===== config.mk =====
export PLATFORM = asap7
export DESIGN_NAME = multi_push_multi_pop_fifo_sync
export DESIGN_NICKNAME = d
export VERILOG_FILES = /design/src/rtl/multi_push_multi_pop_fifo_sync.sv
export SDC_FILE = /design/constraint.sdc
export NUM_CORES = 1
export LEC_CHECK = 0
export BUFFER_PORTS_ARGS = -buffer_cell BUFx2_ASAP7_75t_R
export CAP_MARGIN = 20
export CORE_UTILIZATION = 58
export CORNER = BC
export CTS_BUF_LIST = BUFx8_ASAP7_75t_R BUFx16f_ASAP7_75t_R
export CTS_CLUSTER_DIAMETER = 8
export DETAILED_ROUTE_END_ITERATION = 7
export GPL_ROUTABILITY_DRIVEN = 0
export PLACE_DENSITY = 0.86
export SLEW_MARGIN = 10
export SYNTH_ARGS = -nofsm -noshare
export SYNTH_HDL_FRONTEND = slang
export SYNTH_SLANG_ARGS = --single-unit

===== constraint.sdc =====
# times in ps, capacitances in fF
create_clock -name clk -period 710 [get_ports clk]
set_input_delay 177.5 -clock clk [delete_from_list [all_inputs] [get_ports clk]]
set_output_delay 177.5 -clock clk [all_outputs]
set_load 3 [all_outputs]

===== src/rtl/multi_push_multi_pop_fifo_sync.sv =====
// rtl/multi_push_multi_pop_fifo_sync.sv - circular FIFO with variable-width push and pop per cycle
// Credit-style flow control; head words exposed first-word-fall-through on lane-packed outputs.
module multi_push_multi_pop_fifo_sync #(
    parameter int W  = 8,
    parameter int D  = 4,
    parameter int NI = 4,
    parameter int NO = 4,
    parameter int WI = $clog2(NI + 1),
    parameter int WO = $clog2(NO + 1),
    parameter int WC = $clog2(D + 1)
) (
    input  logic            clk,
    input  logic            rst,
    input  logic [WI-1:0]   push,
    input  logic [NI*W-1:0] push_data,
    input  logic [WO-1:0]   pop,
    output logic [NO*W-1:0] pop_data,
    output logic [WI-1:0]   can_push,
    output logic [WO-1:0]   can_pop
);

    localparam int PW = (D > 1) ? $clog2(D) : 1;

    // Operand never exceeds 2D-1, so a single compare-and-subtract wraps it.
    function automatic int wrap(input int s);
        return (s >= D) ? s - D : s;
    endfunction

    logic [W-1:0]  mem_q [D];
    logic [W-1:0]  mem_d [D];
    logic [PW-1:0] wp_q, wp_d;
    logic [PW-1:0] rp_q, rp_d;
    logic [WC-1:0] count_q, count_d;

    int free_w;
    int cp_w;
    int cq_w;
    int push_eff;
    int pop_eff;

    always_comb begin
        free_w   = D - int'(count_q);
        cp_w     = (free_w < NI) ? free_w : NI;
        cq_w     = (int'(count_q) < NO) ? int'(count_q) : NO;
        push_eff = (int'(push) < cp_w) ? int'(push) : cp_w;
        pop_eff  = (int'(pop) < cq_w) ? int'(pop) : cq_w;

        mem_d = mem_q;
        for (int i = 0; i < NI; i++) begin
            if (i < push_eff) begin
                mem_d[PW'(wrap(int'(wp_q) + (i % D)))] = push_data[i*W +: W];
            end
        end

        wp_d    = PW'(wrap(int'(wp_q) + push_eff));
        rp_d    = PW'(wrap(int'(rp_q) + pop_eff));
        count_d = WC'(int'(count_q) + push_eff - pop_eff);

        can_push = WI'(cp_w);
        can_pop  = WO'(cq_w);

        // Lanes beyond can_pop still show whatever sits in memory there.
        pop_data = '0;
        for (int i = 0; i < NO; i++) begin
            pop_data[i*W +: W] = mem_q[PW'(wrap(int'(rp_q) + (i % D)))];
        end
    end

    always_ff @(posedge clk) begin
        if (rst) begin
            wp_q    <= '0;
            rp_q    <= '0;
            count_q <= '0;
            for (int j = 0; j < D; j++) begin
                mem_q[j] <= '0;
            end
        end else begin
            wp_q    <= wp_d;
            rp_q    <= rp_d;
            count_q <= count_d;
            for (int j = 0; j < D; j++) begin
                mem_q[j] <= mem_d[j];
            end
        end
    end

endmodule


# After elaboration in Yosys (flattened, before gate mapping)
# Cells that the tools add are included.
# op_classes
add_sub_neg	21
n_lt_le_gt_ge	30
muxes	42
n_bitwise	8
n_reduce_logical	4
# ops
op	count
$mux 32	6
$bwmux 32	4
$mux 8	12
$bmux 8 s2	4
$demux 8 s2	4
$lt 3x32->1 const A	2
$add 3x32->32	1
$ge 32x4->1 const B	1
$lt 1x32->1 const A	1
$lt 2x32->1 const A	1
$lt 4x32->1	1
$ge 2x3->1 const B	10
$mux 2	10
$sub 2x1->2 const B	10
$ge 3x3->1 const B	6
$not 2->2	8
$add 2x2->3 const B	4
$lt 2x1->1 const B	4
$add 2x1->3 const B	2
$mux 3	2
$add 2x3->4	1
$ge 4x3->1 const B	1
$logic_and 1x1->1	4
$lt 4x4->1 const B	1
5 further kinds	5
# totals
regBits	39
in_bits	40

# Logic depth before layout (Yosys ltp)
# Gate-level depths: netlist (run 1).
# logic_depth
ltp_word	15
mapped_depth	9
depth_no_buf	8

# Worst setup path before layout (run 1)
# OpenSTA, ideal clock, no wires.
# synth_timing
path_kind	in2reg
startpoint	input push[2]
endpoint	register count_q[1]
t_arrival_ps	338.3
t_required_ps	695.0
path_slack_ps	356.7
path_stages	8
n_path_buf	1
cell_sequence	BUFx6f INVx1 AND3x1 OR3x1 FAx1 INVx1 FAx1 AND2x2
# synth_via
elab_chain_cells	4
# synth_rtl
item	line_no	text
start: declaration	14	input logic [WI-1:0] push,
$lt 4x32->1	45	push_eff = (int'(push) < cp_w) ? int'(push) : cp_w;
$mux 32	45	
$add 3x3->3	57	count_d = WC'(int'(count_q) + push_eff - pop_eff);
$sub 3x3->3	57	
net count_d[1]	33	logic [WC-1:0] count_q, count_d;
end signal: assignment	80	count_q <= count_d;
end: declaration	33	
# The timed path passes the listed nets, and every way through them passes these cells.
# A chain may end at the register's enable or synchronous reset.

# Worst setup path after layout (run 1)
# layout_timing
startpoint	register rp_q[0]
endpoint	output pop_data[27]
# layout_via
elab_chain_cells	7
elab_cells_between_ends	8
# layout_rtl
item	line_no	text
start: declaration	32	logic [PW-1:0] rp_q, rp_d;
start signal: assignment	79	rp_q <= rp_d;
$add 2x2->3 *	65	pop_data[i*W +: W] = mem_q[PW'(wrap(int'(rp_q) + (i % D)))];
$ge 3x3->1 / $sub 2x1->2 (equally long branches)	26	return (s >= D) ? s - D : s;
$mux 2 *	26	
$not 2->2 (implied by the code) *	65	
$bmux 8 s2 *	65	
$mux 8 (implied by the code) * (2 in series)	65	
end: declaration	17	output logic [NO*W-1:0] pop_data,
# Every way passes the cells marked *; elsewhere a longest branch is shown, timed or not. The select of a mux whose other input is x is not followed.

==> run summary, run 1 <==
status = complete, no violations
Area contributors post-synth = DFFHQNx1 (18%), OA211x2 (13%), AO21x1 (6.0%)
number of global-route vias before repair = 3,037
min-delay worst type = reg2reg
relative max-transition margin = 31.0%
Vias/cell = 7.98
cell leakage power = 26.4 nW
gr ovfl total = 0
Switching Share = 45.2%
ys flop type = DFFHQNx1
DIE AREA = 101 um2
Max VDD drop = 2.66 mV
worst setup margin = 266 ps
deepest clock path buffer count = 2
Sink Count = 23
pre-CTS setup slack = 304 ps
Maximum Capacitance Violations = 0
commonest non-fill, non-tap cells in the layout = BUFx2 (77), OA211x2 (41), INVx1 (32)
Comb pwr share = 68.8%
sw power = 0.266 mW
PortBufs = 77
HPWL after DPL = 710 um
layout cell share with drive strength beyond 1 = 52.5%
clock transition at the registers of the reported paths = 14 ps
Clock H-tree levels = 1
Pins Over Slew Limit = 0
wirelength, routed = 933 um
Startpoint Class = register
# nets final = 418
Clk pwr share = 6.2%
area grow syn2layout = 14.0%
total track usage = 11.0%
synthesized flop and latch total = 23
FILL cells = 377
Detail Route Antenna Nets = 0
Flop pwr share = 25.1%
cell-internal power = 0.323 mW
post-placement cell count = 429
CTS Root Cell = BUFx8
die height = 10.1 um
CTS tree = built
Post-CTS Setup Inserts = 0
Pwr Density = 13,700 nW/um2
WL/cell = 2.15 um
clk_skew = 1.48 ps
Finished Layout Cells = 433
post-synth cell types = 41
leading cell type in the layout, fill and taps excluded = BUFx2
Initial Util = 60.2%
FP Rows = 29
Synth area leader = DFFHQNx1
storage element area = 6.71 um2
crit path time final = 444 ps
Syn Nets = 364
register area share after synthesis = 17.8%
post-synth top area share = 17.8%
area of the multi-input gates = 26.8 um2
CTS Hold Bufs = 0
final period utilization = 62.6%
io pins = 78
initial drt markers = 111
WHS Path Cells = 3
global-route wire length before repair = 1440 um
crit-path max FO = 41
Post-route DRC = 0
cts bufs inserted = 3
Syn Inst Count = 322
Post-Syn Area = 37.7 um2
# diodes = 0
core area = 62.6 um2
total number of vias = 3,454
PostCTS Resize Cnt = 0
post-synthesis average cell area = 0.117 um2
Critical Path RT = 533 ps
Final Hold Vio Count = 0
Setup violations, final = 0
Worst EP arrival = 267 ps
crit path capture type = primary output
Worst Setup Path Type = reg2out
setup_tns = 0 ps
asr flop ratio synth = 0%
R2R cell count = 5
Die X = 10.1 um
Pre-antenna DRT Iters = 4
max frequency = 2.25 GHz
largest net degree at the start of global routing = 42
actual slew at the worst max-slew pin = 221 ps
yosys warns = 1
Worst R2R Setup Slack = 426 ps
Clock Latency Late Sink = 35 ps
RSZ-0062 raised after global routing = false
-- power groups by stage --
stage	Sequential [mW]	Combinational, mW	Clock (mW)
6_report	0.148	0.405	0.0364
5_1_grt	0.151	0.419	0.0368
4_1_cts	0.147	0.403	0.0360
3_5_place_dp	0.149	0.402	0
3_3_place_gp	0.149	0.398	0
2_1_floorplan	0.116	0.374	0
-- routing by layer --
| layer | GRT usage [%] | wire length, um | part of all wire, % |
|---|---|---|---|
| M4 | 2.92 | 123 | 13 |
| M6 | 0 | 0 | 0 |
| M7 | 0 | 0 | 0 |
| M5 | 2.24 | 32 | 3.4 |
| M2 | 25.4 | 336 | 36 |
| M3 | 22.5 | 441 | 47 |
-- cell usage after synthesis, types with 3 or more instances --
| library cell | count |
|---|---|
| AOI21x1 | 4 |
| BUFx2 | 18 |
| AO222x2 | 7 |
| AND3x1 | 17 |
| OR2x2 | 11 |
| OA211x2 | 41 |
| BUFx3 | 3 |
| OA21x2 | 21 |
| AO32x1 | 4 |
| XNOR2x2 | 3 |
| NOR2x1 | 7 |
| OR3x1 | 8 |
| NAND2x1 | 25 |
| OR4x1 | 5 |
| OAI22x1 | 9 |
| OAI21x1 | 5 |
| INVx1 | 31 |
| AO21x1 | 26 |
| AND2x2 | 7 |
| BUFx6f | 7 |
| DFFHQNx1 | 23 |
| OA22x2 | 15 |
-- final cells by class --
class | count | share of cell area (%)
inverters | 34 | 3.63
well taps | 58 | 3.94
clock inverters | 1 | 0.102
repair buffers | 77 | 13.1
clock buffers | 3 | 1.22
flip-flops and latches | 23 | 15.6
multi-input cells | 237 | 62.4
-- registers in the layout, indices dropped and copies added (netlist names) --
register  flops
count_q       3
rp_q          2
mem_q        16
wp_q          2
-- worst max-delay path: stages (launching register included) --
cell and delay, ps:
DFFHQNx1 126, INVx1 35, NAND2x1 35, OAI22x1 14
BUFx2 20
-- kinds of logic (layout without fill, tap and decap cells) --
group           count (synthesis)  in the layout  synth area share [%]
compound gates                141            141                  45.6
simple gates                   90             90                  22.8
buf+inv                        62            115                  11.0
flops                          23             23                  17.8
xor+xnor                        4              4                  1.70
fa+ha+maj                       2              2                  1.08
-- per-stage QoR --
step	total power, mW	utilization (%)	hold WS (ps)	area (um2)
6_report	0.589	68.7	78.4	43.0
2_1_floorplan	0.490	-	61.8	37.7
4_1_cts	0.587	68.7	78.3	43.0
3_3_place_gp	0.547	67.8	74.9	42.4
3_5_place_dp	0.551	67.8	77.6	42.4
5_1_grt	0.606	68.7	79.7	43.0
-- worst paths after layout --
check                        start              endpoint
max             rp_q[0]$_SDFF_PP0_          pop_data[27]
max reg2reg  count_q[1]$_SDFF_PP0_  mem_q[22]$_SDFF_PP0_
min reg2reg   mem_q[18]$_SDFF_PP0_  mem_q[18]$_SDFF_PP0_
min           mem_q[18]$_SDFF_PP0_  mem_q[18]$_SDFF_PP0_
Power figures use the tool's default switching activity.
==> inputs of run 2 (changes only) <==
ABC_AREA = 1   (was default)
CORE_UTILIZATION = 55   (was 58)
PLACE_DENSITY = 0.81   (was 0.86)
clock period = 450 ps   (was 710 ps; I/O delays follow)
==> run 2 against run 1 <==
Net effect: clock power rose by 55%; largest power group unchanged; power rose by 98%; first-iteration DRC count fell by 51%; highest routed layer unchanged; register-to-register slack got worse by 300 ps; synthesized cell count rose by 30%; non-clock buffer count rose by 1; critical path depth did not move; hold slack got worse by 7.0 ps; sequential share of layout area fell by 1.9 points.
==> run summary, run 2 <==
# diodes = 0
XOR/XNOR share of the synthesized area = 3.42%
CTS Root Cell = BUFx8
leading cell type in the layout, fill and taps excluded = BUFx2
post-synth cell types = 28
Clock H-tree levels = 1
slowest CP cell = DFFHQNx1
DIE AREA = 117 um2
Worst Setup Path Type = reg2out
Worst EP arrival = 226 ps
PostCTS Resize Cnt = 0
status = complete, no violations
simple-gate share of the synthesized area = 36.6%
post-synth top area share = 15.7%
Final Hold Vio Count = 0
Startpoint Class = register
core area = 75.6 um2
synthesized flop and latch total = 23
largest net degree at the start of global routing = 21
critical path cell sequence = XOR2x2 > INVx1 > NOR2x1 > BUFx2
worst setup margin = 111 ps
crit path time final = 339 ps
Top reg by flops = mem_q
global-route wire length before repair = 1420 um
post-synthesis average cell area = 0.102 um2
Post-synth top cells = NOR2x1 (75), NAND2x1 (55), INVx1 (53), AO21x1 (50), AOI21x1 (49)
Die X = 10.8 um
final period utilization = 75.3%
Pwr Density = 24,000 nW/um2
wirelength, routed = 862 um
yosys warns = 1
layout cell share with drive strength beyond 1 = 26.1%
actual slew at the worst max-slew pin = 124 ps
relative max-transition margin = 61.2%
Largest regs = mem_q x16, count_q x3
commonest non-fill, non-tap cells in the layout = BUFx2 (77), NOR2x1 (75), NAND2x1 (55)
Pre-antenna DRT Iters = 3
initial drt markers = 54
max reg flops = 16
setup_tns = 0 ps
CTS tree = built
FP Rows = 32
Clock Latency Late Sink = 34 ps
Syn Nets = 459
Initial Util = 56.4%
largest family of logic cells by synthesized area = simple AND/OR/NAND/NOR gates
most frequent cell after synthesis = NOR2x1
Maximum Capacitance Violations = 0
die height = 10.8 um
Setup violations, final = 0
Post-Syn Area = 42.7 um2
WHS = 71.4 ps
cts bufs inserted = 3
deepest clock path buffer count = 2
Worst R2R Setup Slack = 129 ps
number of global-route vias before repair = 3,203
min-delay worst type = reg2reg
crit path capture type = primary output
io pins = 78
total track usage = 9.28%
crit-path max cell delay = 71 ps
asr flop ratio synth = 0%
ys flop type = DFFHQNx1
Sink Count = 23
WL/cell = 1.60 um
area of the multi-input gates = 31.3 um2
clk_skew = 1.64 ps
total number of vias = 3,375
PortBufs = 77
FILL cells = 457
clock transition at the registers of the reported paths = 13 ps
# nets final = 519
pre-CTS setup slack = 97.9 ps
cell leakage power = 30.4 nW
area grow syn2layout = 14.4%
Syn Inst Count = 417
Post-CTS Setup Inserts = 0
storage element area = 6.71 um2
Critical Path RT = 338 ps
Pins Over Slew Limit = 0
compound-gate portion of the synthesized area = 32.4%
gr ovfl total = 0
crit-path max FO = 18
max frequency = 2.95 GHz
Max VDD drop = 5.46 mV
CTS Hold Bufs = 0
register area share after synthesis = 15.7%
Vias/cell = 6.25
Detail Route Antenna Nets = 0
Post-route DRC = 0
Area contributors post-synth = DFFHQNx1 (16%), NOR2x1 (15%), AOI21x1 (13%)
Synth area leader = DFFHQNx1
adder-cell share of the synthesized area = 0.957%
RSZ-0062 raised after global routing = false
HPWL after DPL = 731 um
[run 2: cell count changes in the layout (fill, tap and decap cells not counted), moves of 8 or more]
cell	change
AND2x2	+14
OA22x2	-14
OAI21x1	+22
NAND2x1	+30
OA21x2	-19
AO21x1	+24
OR2x2	-10
NOR2x1	+68
AOI21x1	+45
INVx1	+22
OA211x2	-40
OAI22x1	-9
OR3x1	-8
[run 2: layout make-up]
cell class | count | share of cell area [%]
timing repair buffer | 78 | 11.8
sequential | 23 | 13.7
inverter | 57 | 5.26
tap | 64 | 3.83
multi-input combinational | 314 | 64.2
clock buffer | 3 | 1.08
clock inverter | 1 | 0.0897
[run 2: report_power, final]
group / switching, mW / internal [mW]
Clock: 0.0256 / 0.0309
Combinational: 0.543 / 0.379
Sequential: 0.0568 / 0.134
[run 2: worst max-delay path, delay by kind of cell, from the launching register on]
family                 cells  cell delay, ps
buffers and inverters      2              57
AND/OR/NAND/NOR            1              16
flip-flops                 1              71
XOR/XNOR                   1              45
[run 2: kinds of logic (layout without fill, tap and decap cells)]
group,Yosys count,count (layout)
buffers and inverters,80,139
AOI/OAI and AO/OA,131,131
xor gates and xnor gates,9,9
and+or+nand+nor,172,172
DFF,23,23
adders and majority gates,2,2
[run 2: final timing paths]
path	start	endpoint	cells after the start
worst max-delay path	rp_q[0]$_SDFF_PP0_	pop_data[29]	4
worst min-delay path	mem_q[17]$_SDFF_PP0_	mem_q[17]$_SDFF_PP0_	5
worst max register to register	count_q[0]$_SDFF_PP0_	mem_q[18]$_SDFF_PP0_	11
worst min register to register	mem_q[17]$_SDFF_PP0_	mem_q[17]$_SDFF_PP0_	5
[run 2: per-layer routing]
metal | routed length [um] | GRT usage, % | vias up
M1 | - | - | 1432
M2 | 343 | 23.1 | 1722
M3 | 381 | 17.4 | 190
M4 | 108 | 2.42 | 31
M5 | 29 | 2.19 | 0
M6 | 0 | 0 | 0
M7 | 0 | 0 | -
[run 2: through the flow]
step	area, um2	instances	utilization, %	power, mW
2_1_floorplan	42.7	417	-	1.00
3_3_place_gp	48.1	535	63.6	1.10
3_5_place_dp	48.2	536	63.8	1.11
4_1_cts	48.8	540	64.5	1.17
5_1_grt	48.8	540	64.5	1.22
6_report	48.8	540	64.5	1.17
